`src/rtl/mem_access_unit.sv`:
```
// mem_access_unit
// ---------------
// Load/store unit sitting between a requester and a single-ported,
// word-wide DATA_RAM.  One request is taken at a time (req_ready is high only
// while idle).  Loads read the addressed word and return the extracted,
// zero- or sign-extended lane.  Word stores write directly.  Byte and
// halfword stores use read-modify-write.  Misaligned or invalid-size
// requests complete one cycle after acceptance with misalign=1 and never
// touch the RAM.
//
// Ports
//   Clock, Reset          : clock and synchronous active-high reset
//   req_valid / req_ready : request handshake (accept when both high)
//   req_we                : 1 = store, 0 = load
//   req_size              : 00 byte, 01 halfword, 10 word, 11 invalid
//   req_signed            : sign-extend sub-word loads
//   req_addr, req_wdata   : byte address, right-aligned store data
//   resp_valid            : one-cycle completion pulse
//   resp_rdata            : load result (held between load/error completions)
//   misalign              : marks the resp_valid pulse as an error completion
//   ram_addr, ram_datain  : word address and write data to DATA_RAM
//   ram_write, ram_read   : DATA_RAM strobes (never both high)
//   ram_dataout           : DATA_RAM read data (sampled at the end of RD2)
module mem_access_unit (
    input  logic        Clock,
    input  logic        Reset,
    input  logic        req_valid,
    output logic        req_ready,
    input  logic        req_we,
    input  logic [1:0]  req_size,
    input  logic        req_signed,
    input  logic [31:0] req_addr,
    input  logic [31:0] req_wdata,
    output logic        resp_valid,
    output logic [31:0] resp_rdata,
    output logic        misalign,
    output logic [31:0] ram_addr,
    output logic [31:0] ram_datain,
    output logic        ram_write,
    output logic        ram_read,
    input  logic [31:0] ram_dataout
);

    typedef enum logic [2:0] {
        IDLE = 3'd0,
        RD1  = 3'd1,
        RD2  = 3'd2,
        WR   = 3'd3,
        RESP = 3'd4,
        ERR  = 3'd5
    } state_t;

    // Alignment rule: halfwords need an even address, words a multiple of 4,
    // size 11 is always rejected.
    function automatic logic f_misaligned(input logic [1:0] size, input logic [1:0] off);
        logic v;
        case (size)
            2'b00:   v = 1'b0;
            2'b01:   v = off[0];
            2'b10:   v = (off != 2'b00);
            default: v = 1'b1;
        endcase
        return v;
    endfunction

    // Extract the addressed little-endian lane and extend it to 32 bits.
    function automatic logic [31:0] f_load_extend(input logic [31:0] word, input logic [1:0] size,
                                                  input logic sgn, input logic [1:0] off);
        logic [7:0]  b;
        logic [15:0] h;
        logic [31:0] r;
        case (off)
            2'b00:   b = word[7:0];
            2'b01:   b = word[15:8];
            2'b10:   b = word[23:16];
            default: b = word[31:24];
        endcase
        h = off[1] ? word[31:16] : word[15:0];
        case (size)
            2'b00:   r = sgn ? {{24{b[7]}}, b} : {24'd0, b};
            2'b01:   r = sgn ? {{16{h[15]}}, h} : {16'd0, h};
            default: r = word;
        endcase
        return r;
    endfunction

    // Replace only the addressed lane(s) of the old word with the store data.
    function automatic logic [31:0] f_store_merge(input logic [31:0] word, input logic [31:0] wdata,
                                                  input logic [1:0] size, input logic [1:0] off);
        logic [31:0] r;
        r = word;
        case (size)
            2'b00: begin
                case (off)
                    2'b00:   r[7:0]   = wdata[7:0];
                    2'b01:   r[15:8]  = wdata[7:0];
                    2'b10:   r[23:16] = wdata[7:0];
                    default: r[31:24] = wdata[7:0];
                endcase
            end
            2'b01: begin
                if (off[1]) begin
                    r[31:16] = wdata[15:0];
                end else begin
                    r[15:0] = wdata[15:0];
                end
            end
            default: r = wdata;
        endcase
        return r;
    endfunction

    state_t      r_state;
    state_t      w_next_state;
    logic        w_accept;
    logic        r_we;
    logic [1:0]  r_size;
    logic        r_signed;
    logic [31:0] r_addr;
    logic [31:0] r_wdata;
    logic        r_resp_valid;
    logic [31:0] r_resp_rdata;
    logic        r_misalign;
    logic [31:0] r_ram_addr;
    logic [31:0] r_ram_datain;
    logic        r_ram_write;
    logic        r_ram_read;
    logic [31:0] w_addr;
    logic [31:0] w_wdata;
    logic        w_load_done;
    logic        w_next_ram;

    // All RAM-side outputs are registered from the next state, so they line
    // up with the state they belong to.  On the accept edge the registered
    // request is not yet available, so the live request fields are used.
    assign w_addr      = (r_state == IDLE) ? req_addr : r_addr;
    assign w_wdata     = (r_state == IDLE) ? req_wdata
                                           : f_store_merge(ram_dataout, r_wdata, r_size, r_addr[1:0]);
    assign w_load_done = (r_state == RD2) && !r_we;
    assign w_next_ram  = (w_next_state == RD1) || (w_next_state == RD2) || (w_next_state == WR);

    assign req_ready  = (r_state == IDLE);
    assign resp_valid = r_resp_valid;
    assign resp_rdata = r_resp_rdata;
    assign misalign   = r_misalign;
    assign ram_addr   = r_ram_addr;
    assign ram_datain = r_ram_datain;
    assign ram_write  = r_ram_write;
    assign ram_read   = r_ram_read;

    // Next-state logic and request acceptance.
    always_comb begin
        w_next_state = r_state;
        w_accept     = 1'b0;
        case (r_state)
            IDLE: begin
                if (req_valid) begin
                    w_accept = 1'b1;
                    if (f_misaligned(req_size, req_addr[1:0])) begin
                        w_next_state = ERR;
                    end else if (req_we && (req_size == 2'b10)) begin
                        w_next_state = WR;
                    end else begin
                        // loads and sub-word stores both start with a read
                        w_next_state = RD1;
                    end
                end else begin
                    w_next_state = IDLE;
                end
            end
            RD1: w_next_state = RD2;
            RD2: begin
                if (r_we) begin
                    w_next_state = WR;
                end else begin
                    w_next_state = RESP;
                end
            end
            WR:      w_next_state = RESP;
            RESP:    w_next_state = IDLE;
            ERR:     w_next_state = IDLE;
            default: w_next_state = IDLE;
        endcase
    end

    // State register, captured request and registered outputs.
    always_ff @(posedge Clock) begin
        if (Reset) begin
            r_state      <= IDLE;
            r_we         <= 1'b0;
            r_size       <= 2'b00;
            r_signed     <= 1'b0;
            r_addr       <= 32'd0;
            r_wdata      <= 32'd0;
            r_resp_valid <= 1'b0;
            r_resp_rdata <= 32'd0;
            r_misalign   <= 1'b0;
            r_ram_addr   <= 32'd0;
            r_ram_datain <= 32'd0;
            r_ram_write  <= 1'b0;
            r_ram_read   <= 1'b0;
        end else begin
            r_state <= w_next_state;
            if (w_accept) begin
                r_we     <= req_we;
                r_size   <= req_size;
                r_signed <= req_signed;
                r_addr   <= req_addr;
                r_wdata  <= req_wdata;
            end
            r_ram_read   <= (w_next_state == RD1) || (w_next_state == RD2);
            r_ram_write  <= (w_next_state == WR);
            r_ram_addr   <= w_next_ram ? {w_addr[31:2], 2'b00} : 32'd0;
            r_ram_datain <= (w_next_state == WR) ? w_wdata : 32'd0;
            r_resp_valid <= (w_next_state == RESP) || (w_next_state == ERR);
            r_misalign   <= (w_next_state == ERR);
            // resp_rdata only moves on load or error completion
            if (w_next_state == ERR) begin
                r_resp_rdata <= 32'd0;
            end else if (w_load_done) begin
                r_resp_rdata <= f_load_extend(ram_dataout, r_size, r_signed, r_addr[1:0]);
            end
        end
    end

endmodule

```
`config.mk`:
```
export PLATFORM = asap7
export DESIGN_NAME = mem_access_unit
export DESIGN_NICKNAME = d
export VERILOG_FILES = /design/src/rtl/mem_access_unit.sv
export SDC_FILE = /design/constraint.sdc
export NUM_CORES = 1
export LEC_CHECK = 0
export ABC_AREA = 1
export BUFFER_PORTS_ARGS = -buffer_cell BUFx2_ASAP7_75t_R
export CAP_MARGIN = 5
export CORE_MARGIN = 1
export CORE_UTILIZATION = 44
export CORNER = TC
export CTS_CLUSTER_SIZE = 24
export DETAILED_ROUTE_END_ITERATION = 8
export GPL_TIMING_DRIVEN = 0
export PLACE_DENSITY = 0.67
export SYNTH_ARGS = -nofsm -noshare
export SYNTH_HDL_FRONTEND = slang
export SYNTH_SLANG_ARGS = --single-unit
```
`constraint.sdc`:
```
# times in ps, capacitances in fF
create_clock -name Clock -period 370 [get_ports Clock]
set_clock_uncertainty 15 [all_clocks]
set_input_delay 18.5 -clock Clock [delete_from_list [all_inputs] [get_ports Clock]]
set_output_delay 18.5 -clock Clock [all_outputs]
set_load 2 [all_outputs]
```
==> results of run 1 <==
-- worst max-delay path: stages, from the launching register on --
cell	delay [ps]
DFFHQNx2	77
NAND2x2	35
NOR2x2	32
BUFx4f	40
BUFx2	38
-- synthesized netlist by cell type --
cell / instances
DFFHQNx1: 168
INVx1: 149
NAND2x1: 110
OA21x2: 107
NOR2x1: 74
AO21x1: 73
OAI21x1: 70
BUFx2: 65
AOI21x1: 64
OA211x2: 37
NOR3x2: 30
AND2x2: 27
OAI22x1: 17
AOI211x1: 12
AOI221x1: 12
AOI22x1: 9
AND3x1: 8
BUFx3: 8
NAND2x2: 4
OR3x1: 4
BUFx12f: 3
BUFx5: 3
INVx2: 2
NAND3x1: 2
NOR2x2: 2
BUFx4f: 1
NOR3x1: 1
OR2x2: 1
OR4x1: 1
TIELOx1: 1
-- state kept, by name, indices dropped and copies added (netlist names) --
register and cells:
r_addr 32, misalign 1, ram_addr 30, ram_datain 32
ram_write 1, resp_rdata 32, r_state 3, r_we 1
ram_read 1, r_signed 1, r_size 2, r_wdata 32
-- layout make-up --
| class | instances | area, um^2 | share of cell area (%) |
|---|---|---|---|
| clock buffer | 22 | 4.64 | 2.40 |
| multi-input combinational | 665 | 75.5 | 39.0 |
| inverter | 151 | 6.63 | 3.43 |
| timing repair buffer | 620 | 45.2 | 23.4 |
| tie | 2 | 0.0875 | 0.0452 |
| tap | 130 | 3.79 | 1.96 |
| sequential | 168 | 49.0 | 25.3 |
| clock inverter | 10 | 1.90 | 0.980 |
| buffer | 79 | 6.69 | 3.46 |
-- power groups by stage --
stage	logic, mW	registers, mW	clock network (mW)
floorplan	0.414	0.637	0
detailed placement	0.512	0.641	0
global placement	0.510	0.641	0
global route	0.632	0.622	0.535
finish	0.609	0.621	0.517
CTS	0.577	0.622	0.520
-- per-layer routing --
metal | track usage, % | up-vias | part of all wire (%)
M2 | 26.7 | 6577 | 38
M4 | 3.51 | 139 | 9.3
M5 | 3.14 | 0 | 3.4
M3 | 24.2 | 778 | 50
M7 | 0 | - | 0
M1 | - | 4770 | -
M6 | 0 | 0 | 0
-- final timing paths --
| path | to | slack, ps | startpoint |
|---|---|---|---|
| worst min-delay path | ram_addr[8] | 1 | req_addr[8] |
| worst max register to register | resp_rdata[6] | 10 | r_state[2] |
| worst min register to register | r_wdata[29] | 46 | r_wdata[29] |
| worst max-delay path | req_ready | 10 | r_state[2] |
-- repair_timing --
action                     CTS  global route
resized for setup            2             3
setup endpoints to repair    1             3
hold buffers               288           132
gates cloned                 0             0
hold endpoints to repair   167           113
-- cells by family after synthesis --
family                 count (synthesis)  share of synthesized area (%)
other                                  1                         0.0318
buffers and inverters                231                           9.67
and+or+nand+nor                      264                           21.6
DFF                                  168                           35.6
AOI/OAI and AO/OA                    401                           33.1
==> metrics.txt, run 1 <==
status completed; minimum clock period 360 ps; full die area 388 um^2; HP Class in2reg; DR pass1 iterations 4; number of setup buffers added after CTS 0; placement-stage cell area 156 um^2; sequential share of the synthesized area 35.6%; final hold vios 0; final slew viol count 0; top cell type's share of synthesized area 35.6%; clock latency on the worst-skew pair 90 ps; # clock sinks 168; clock transition at the registers of the reported paths 18 ps; post-synthesis cell area 138 um^2; Lkg Pwr 169 nW; gr usage total 11.8%; Syn Inst Count 1065; Starting Density 44.5%; fin area 193 um^2; Max Clk Rate 2770 MHz; DR iter-0 viols 225; CP Class reg2out; most common cell after layout, fill and taps aside BUFx2; WL per Instance 2.13 um; Max Cap Viol 0; M3 wire len 1.95 mm; crit end category output pin; Cell Rows 65; final core utilization 62.4%; Hold Slack 1.10 ps; dpl cells 1396; Seq cells post-synth 168; area grow syn2layout 40.4%; vias per cell 6.64; wire length on M2 1.48 mm; residual DRC count 0; Setup crit start kind flop; Synth area leader DFFHQNx1; final setup violation count 0; Worst IR Drop VDD 3.85 mV; DR vias 12300; CTS tree built; max_slew headroom 64.3%; logic gate share of total power 34.8%; TNS Setup 0 ps; PwrDens 9040 mW/mm^2; Sw Ratio 34.5%; top cells by area, synth DFFHQNx1 36%, OA21x2 7.9%, NAND2x1 7.0%; detailed placer's ending HPWL 2.77 mm; RSZ-0062 raised after global routing no; crit share post-route 97.4%; first-pass GRT wire length 5.72 mm; IO Pins 204; Port Buffers 200; Fillers 1600; Routed M4 length 364 um; clock buffer depth 2; DIE HEIGHT 19.7 um; WHS Path Cells 6; layout cell share with drive strength beyond 1 54.9%; Critical Path Fanout Max 19; largest net degree at the start of global routing 20; ANT cells 0; nets@finish 1807; GPL Wtd Cong 0.626; clk root buf BUFx4; worst slack at placement 15.2 ps; Total Power 1.75 mW; Final Worst Setup Slack 9.63 ps; Synth Area per Inst 0.129 um^2; R2R depth 9; commonest non-fill, non-tap cells in the layout 684 x BUFx2, 167 x DFFHQNx1, 149 x INVx1; Net Sw Power 602 uW; Sequential Power Share 35.6%; CTS Buf Count 17; clock network fraction of total power 29.6%; number of global-route vias before repair 11000; Yosys warning count 1; Remaining Overflow, GRT 0; non-filler cells, final 1847; internal power 1.15 mW; Synth cell types 30; post-route ant nets 0; die width 19.7 um; final wirelength 3.93 mm; Worst Path Required 337 ps; Crit path arrival time 327 ps; H-Tree Depth 4; Slew @ Worst Pin 114 ps; Core ar. 310 um^2
No activity file was read; power rests on OpenSTA's default activity.
==> run 2: changes to the inputs <==
==> constraint.sdc (replaced) <==
# times in ps, capacitances in fF
create_clock -name Clock -period 370 [get_ports Clock]
set_clock_uncertainty 15 [all_clocks]
set_input_delay 74 -clock Clock [delete_from_list [all_inputs] [get_ports Clock]]
set_output_delay 74 -clock Clock [all_outputs]
set_load 2 [all_outputs]
==> run 2 against run 1 <==
  * Sequential share of layout area grew 4.2 points
  * Via count shrank 15%
  * Maximum frequency grew 0.92%
  * Register-to-register slack gained 3 ps
  * Global-route usage shrank 0.80 points
  * Flip-flop and latch count is the same
  * Power shrank 5.0%
  * Wire length shrank 9.8%
  * Critical path depth is the same
  * Die area is the same
  * Utilization shrank 8.9 points
  * Sequential power is essentially flat
  * Critical path type unchanged
  * Critical endpoint unchanged
  * Largest power group unchanged
==> metrics.txt, run 2 (same netlist as run 1, synthesis figures left out) <==
status completed; Critical Path Fanout Max 19 (unchanged); area grow syn2layout 20.4%; die width 19.7 um (unchanged); DR iter-0 viols 209 (-7.1%); DIE HEIGHT 19.7 um (unchanged); Setup crit start kind flop; Setup crit end req_ready; internal power 1.08 mW (-5.3%); final setup violation count 0 (unchanged); IO Pins 204 (unchanged); post-route ant nets 0 (unchanged); DR vias 10400 (-15%); Worst IR Drop VDD 3.74 mV (-2.7%); worst path bufs/invs 3 (+1); Worst Path Required 281 ps (-55 ps); Max Clk Rate 2800 MHz (+0.92%); Net Sw Power 576 uW (-4.4%); final wirelength 3.54 mm (-9.8%); detailed placer's ending HPWL 2.77 mm (unchanged); GPL Wtd Cong 0.626 (unchanged); clock buffer depth 2 (unchanged); largest net degree at the start of global routing 20 (unchanged); Port Buffers 200 (unchanged); Crit path arrival time 268 ps (-59 ps); full die area 388 um^2 (unchanged); CTS Buf Count 17 (unchanged); Sequential Power Share 37.4% (+1.8 points); hold_sp ram_dataout[19]; Max stage delay on crit path 61 ps (-15 ps); CTS tree built; clk root buf BUFx4; clock network fraction of total power 31.0% (+1.4 points); Sw Ratio 34.7% (+0.21 points); first-pass GRT wire length 5.27 mm (-7.9%); final core utilization 53.5% (-8.9 points); Lkg Pwr 139 nW (-18%); Total Power 1.66 mW (-5.0%); Starting Density 44.5% (unchanged); layout cell share with drive strength beyond 1 42.1% (-13 points); final hold vios 0 (unchanged); top cell family by delay on the critical path buffers and inverters; CP Class reg2out; DR pass1 iterations 4 (unchanged); RSZ-0062 raised after global routing no; commonest non-fill, non-tap cells in the layout 299 x BUFx2, 167 x DFFHQNx1, 149 x INVx1; PwrDens 10000 mW/mm^2 (+11%); H-Tree Depth 4 (unchanged); CP Cell Sequence INVx2 > NOR2x2 > BUFx6f > BUFx2; gr usage total 11.0% (-0.80 points); number of global-route vias before repair 9603 (-13%); crit end category output pin; Worst path depth 4 (unchanged); reg2reg end resp_rdata[26]; clock latency on the worst-skew pair 88 ps (-2 ps); R2R depth 7 (-2); # clock sinks 168 (unchanged); Slew @ Worst Pin 113 ps (-0.740 ps); minimum clock period 357 ps (-3.27 ps); HP Class in2reg; nets@finish 1428 (-21%); logic gate share of total power 31.6% (-3.2 points); max_slew headroom 64.6% (+0.23 points); TNS Setup 0 ps (unchanged); CP max-delay cell DFFHQNx1; crit share post-route 96.5% (-0.88 points); vias per cell 7.10 (+7.0%); Cell Rows 65 (unchanged); most common cell after layout, fill and taps aside BUFx2; residual DRC count 0 (unchanged); WL per Instance 2.41 um (+13%); reg2reg start r_addr[0]; ANT cells 0 (unchanged); Remaining Overflow, GRT 0 (unchanged); clock transition at the registers of the reported paths 18 ps (about the same); critical path startpoint r_state[1]; setup slack, reg-to-reg 13 ps (+3 ps); final slew viol count 0 (unchanged); Max Cap Viol 0 (unchanged); Core ar. 310 um^2 (unchanged)
## run 2: cell count changes in the layout (fill, tap and decap cells not counted)
cell | before | now
NOR2x2 | 3 | 2
BUFx6f | 0 | 1
BUFx2 | 684 | 299
BUFx4f | 4 | 2
BUFx3 | 7 | 14
NOR2x1 | 73 | 74
## run 2: metrics by stage
stage                     cell area, um^2  setup slack, ps  std cells  hold WS, ps
after floorplan                       138             55.2       1066         43.5
after CTS                             165             13.0       1458        0.286
final                                 166             12.9       1468         2.39
after detailed placement              156             2.79       1396         45.9
after global placement                156             2.44       1396         45.7
after global routing                  166            0.128       1468        0.172
## run 2: area by class of cell
| type | instances | area, um^2 |
|---|---|---|
| fillers | 1660 | 144 |
| multi-input cells | 665 | 75.4 |
| flip-flops and latches | 168 | 49.0 |
| repair buffers | 241 | 17.7 |
| plain buffers | 79 | 6.69 |
| inverters | 151 | 6.63 |
| clock buffers | 22 | 4.64 |
| well taps | 130 | 3.79 |
| clock inverters | 10 | 1.90 |
| tie cells | 2 | 0.0875 |
## run 2: worst register-to-register path: stages (launching register included)
cell and delay, ps:
DFFHQNx1 79, INVx1 45, NOR2x1 54, OAI22x1 26, AOI21x1 25, OAI21x1 38
BUFx4f 44, AOI21x1 17
## run 2: worst min path at each step
stage	cells after the start	end
final	3	resp_rdata[19]
after floorplan	1	r_wdata[17]
after global routing	2	r_addr[20]
after global placement	1	r_wdata[18]
after CTS	3	resp_rdata[19]
after detailed placement	1	r_wdata[29]
## run 2: what timing repair did
action                                  4_1_cts  5_1_grt
endpoints found under the setup margin        1        1
gates resized for setup                       5        0
pin swaps                                     2        0
setup buffers                                 4        2
cloned                                        0        0
hold buffers                                 27        8
hold endpoints to repair                     33        8
## run 2: power groups by stage
| stage | Sequential, mW | Combinational [mW] | Clock (mW) |
|---|---|---|---|
| 2_1_floorplan | 0.637 | 0.414 | 0 |
| 3_3_place_gp | 0.641 | 0.510 | 0 |
| 3_5_place_dp | 0.641 | 0.512 | 0 |
| 4_1_cts | 0.621 | 0.522 | 0.520 |
| 5_1_grt | 0.622 | 0.547 | 0.535 |
| 6_report | 0.621 | 0.525 | 0.516 |
## run 2: routing by layer
layer / GRT usage, % / vias to the layer above / wire (um)
M7: 0 / - / 0
M4: 3.63 / 138 / 339
M3: 21.5 / 667 / 1660
M1: - / 4012 / -
M2: 25.6 / 5610 / 1380
M5: 3.25 / 0 / 158
M6: 0 / 0 / 0
==> run 3: changes to the inputs <==
--- a/config.mk
+++ b/config.mk
@@ -16,2 +16,3 @@
 export GPL_TIMING_DRIVEN = 0
+export HOLD_SLACK_MARGIN = 5.0
 export PLACE_DENSITY = 0.67
==> constraint.sdc (replaced) <==
# times in ps, capacitances in fF
create_clock -name Clock -period 370 [get_ports Clock]
set_clock_uncertainty 15 [all_clocks]
set_input_delay 37 -clock Clock [delete_from_list [all_inputs] [get_ports Clock]]
set_output_delay 37 -clock Clock [all_outputs]
set_load 2 [all_outputs]
==> run 3 against run 2 <==
  * Design area rose by 12%
  * Non-clock buffer count rose by 281
  * Wire length rose by 6.6%
  * Die area did not move
  * Worst hold slack improved by 4.4 ps
  * Clock power barely moved
  * Global-route usage rose by 0.71 points
  * Via count rose by 13%
  * Cell count rose by 19%
  * Largest cell class unchanged
==> metrics.txt, run 3 (same netlist as run 1, synthesis figures left out) <==
gr usage total 11.7% (+0.71 points); full die area 388 um^2 (unchanged); area grow syn2layout 35.2%; Slew @ Worst Pin 116 ps (+2.84 ps); layout cell share with drive strength beyond 1 52.2% (+10 points); reg2reg start r_addr[1]; Crit path arrival time 416 ps (+147 ps); Max Clk Rate 2800 MHz (-0.17%); Port Buffers 200 (unchanged); DIE HEIGHT 19.7 um (unchanged); dpl cells 1396 (unchanged); critical path startpoint r_addr[1]; Lkg Pwr 162 nW (+16%); PwrDens 9280 mW/mm^2 (-7.4%); DR iter-0 viols 198 (-5.3%); Critical Path Fanout Max 10 (-9); first-pass GRT wire length 5.68 mm (+7.9%); # clock sinks 168 (unchanged); vias per cell 6.75 (-5.0%); WL per Instance 2.16 um (-11%); final core utilization 60.1% (+6.6 points); nets@finish 1709 (+20%); status completed; CTS Buf Count 17 (unchanged); Core ar. 310 um^2 (unchanged); H-Tree Depth 4 (unchanged); Worst Path Required 428 ps (+147 ps); IO Pins 204 (unchanged); Hold Slack 6.83 ps (+4.44 ps); commonest non-fill, non-tap cells in the layout 584 x BUFx2, 167 x DFFHQNx1, 149 x INVx1; Final Worst Setup Slack 12.3 ps (-0.605 ps); final setup violation count 0 (unchanged); Cell Rows 65 (unchanged); Worst IR Drop VDD 3.83 mV (+2.4%); placement-stage cell area 156 um^2 (unchanged); worst slack at placement 15.2 ps (+12.4 ps); setup slack, reg-to-reg 12 ps (about the same); Fillers 1658 (-0.12%); largest net degree at the start of global routing 20 (unchanged); detailed placer's ending HPWL 2.77 mm (unchanged); non-filler cells, final 1749 (+19%); Remaining Overflow, GRT 0 (unchanged); crit share post-route 96.7% (+0.16 points); Max Cap Viol 0 (unchanged); DR pass1 iterations 4 (unchanged); Setup crit end ram_datain[4]; crit end category flop; Starting Density 44.5% (unchanged); HP Class in2reg; TNS Setup 0 ps (unchanged); Total Power 1.73 mW (+4.1%); final hold vios 0 (unchanged); DR vias 11800 (+13%); clk root buf BUFx4; final slew viol count 0 (unchanged); CP Class reg2reg; minimum clock period 358 ps (+0.605 ps); Setup crit start kind flop; most common cell after layout, fill and taps aside BUFx2; residual DRC count 0 (unchanged); ANT cells 0 (unchanged); area of the multi-input gates 75.5 um^2 (about the same); number of global-route vias before repair 11000 (+15%); CTS tree built; clock buffer depth 2 (unchanged); final wirelength 3.78 mm (+6.6%); GPL Wtd Cong 0.626 (unchanged); R2R depth 10 (+3); max_slew headroom 63.7% (-0.89 points); reg2reg end ram_datain[4]; clock transition at the registers of the reported paths 19 ps (about the same); clock latency on the worst-skew pair 88 ps (about the same); Reg area 49.0 um^2 (unchanged); post-route ant nets 0 (unchanged); die width 19.7 um (unchanged); fin area 186 um^2 (+12%)
==> run 3: worst max-delay path, stage by stage (launching register included) <==
cell,delay (ps)
DFFHQNx1,50
BUFx2,34
BUFx3,36
BUFx2,43
BUFx2,51
NOR2x1,23
OAI21x1,19
OAI22x1,14
BUFx2,24
NOR2x1,9
BUFx2,18
==> run 3: how the worst min path moves through the flow <==
stage	startpoint	end	slack, ps	cells after the start
global route	req_wdata[12]	r_wdata[12]	5	5
floorplan	req_wdata[3]	ram_datain[3]	28	2
CTS	ram_dataout[10]	resp_rdata[10]	-24	3
global placement	r_wdata[18]	r_wdata[18]	46	1
finish	ram_dataout[3]	ram_datain[3]	7	5
detailed placement	r_wdata[29]	r_wdata[29]	46	1
==> run 3: repair_timing <==
item	CTS	global route
resized for setup	4	1
setup buffers	1	1
hold endpoints to repair	166	25
pin swaps	1	0
cloned	0	0
hold buffers	287	33
setup endpoints to repair	1	2
==> run 3: where the power goes <==
part / total [mW] / internal, mW / switching [mW]
clock network: 0.519 / 0.280 / 0.239
registers: 0.621 / 0.597 / 0.0238
logic: 0.589 / 0.254 / 0.334
total: 1.73 / 1.13 / 0.597
==> run 3: layer usage <==
metal | share of wire [%] | wire (um) | GRT usage, % | vias to the layer above
M2 | 38 | 1440 | 26.9 | 6371
M5 | 3.6 | 135 | 2.87 | 0
M1 | - | - | - | 4572
M7 | 0 | 0 | 0 | -
M3 | 49 | 1840 | 23.8 | 722
M4 | 9.6 | 363 | 3.52 | 142
M6 | 0 | 0 | 0 | 0
==> run 3: layout make-up <==
type	count	share of cell area, %
well taps	130	2.04
clock buffers	22	2.49
clock inverters	10	1.02
repair buffers	522	20.4
inverters	151	3.56
flip-flops and latches	168	26.3
multi-input cells	665	40.5
plain buffers	79	3.58
tie cells	2	0.0470
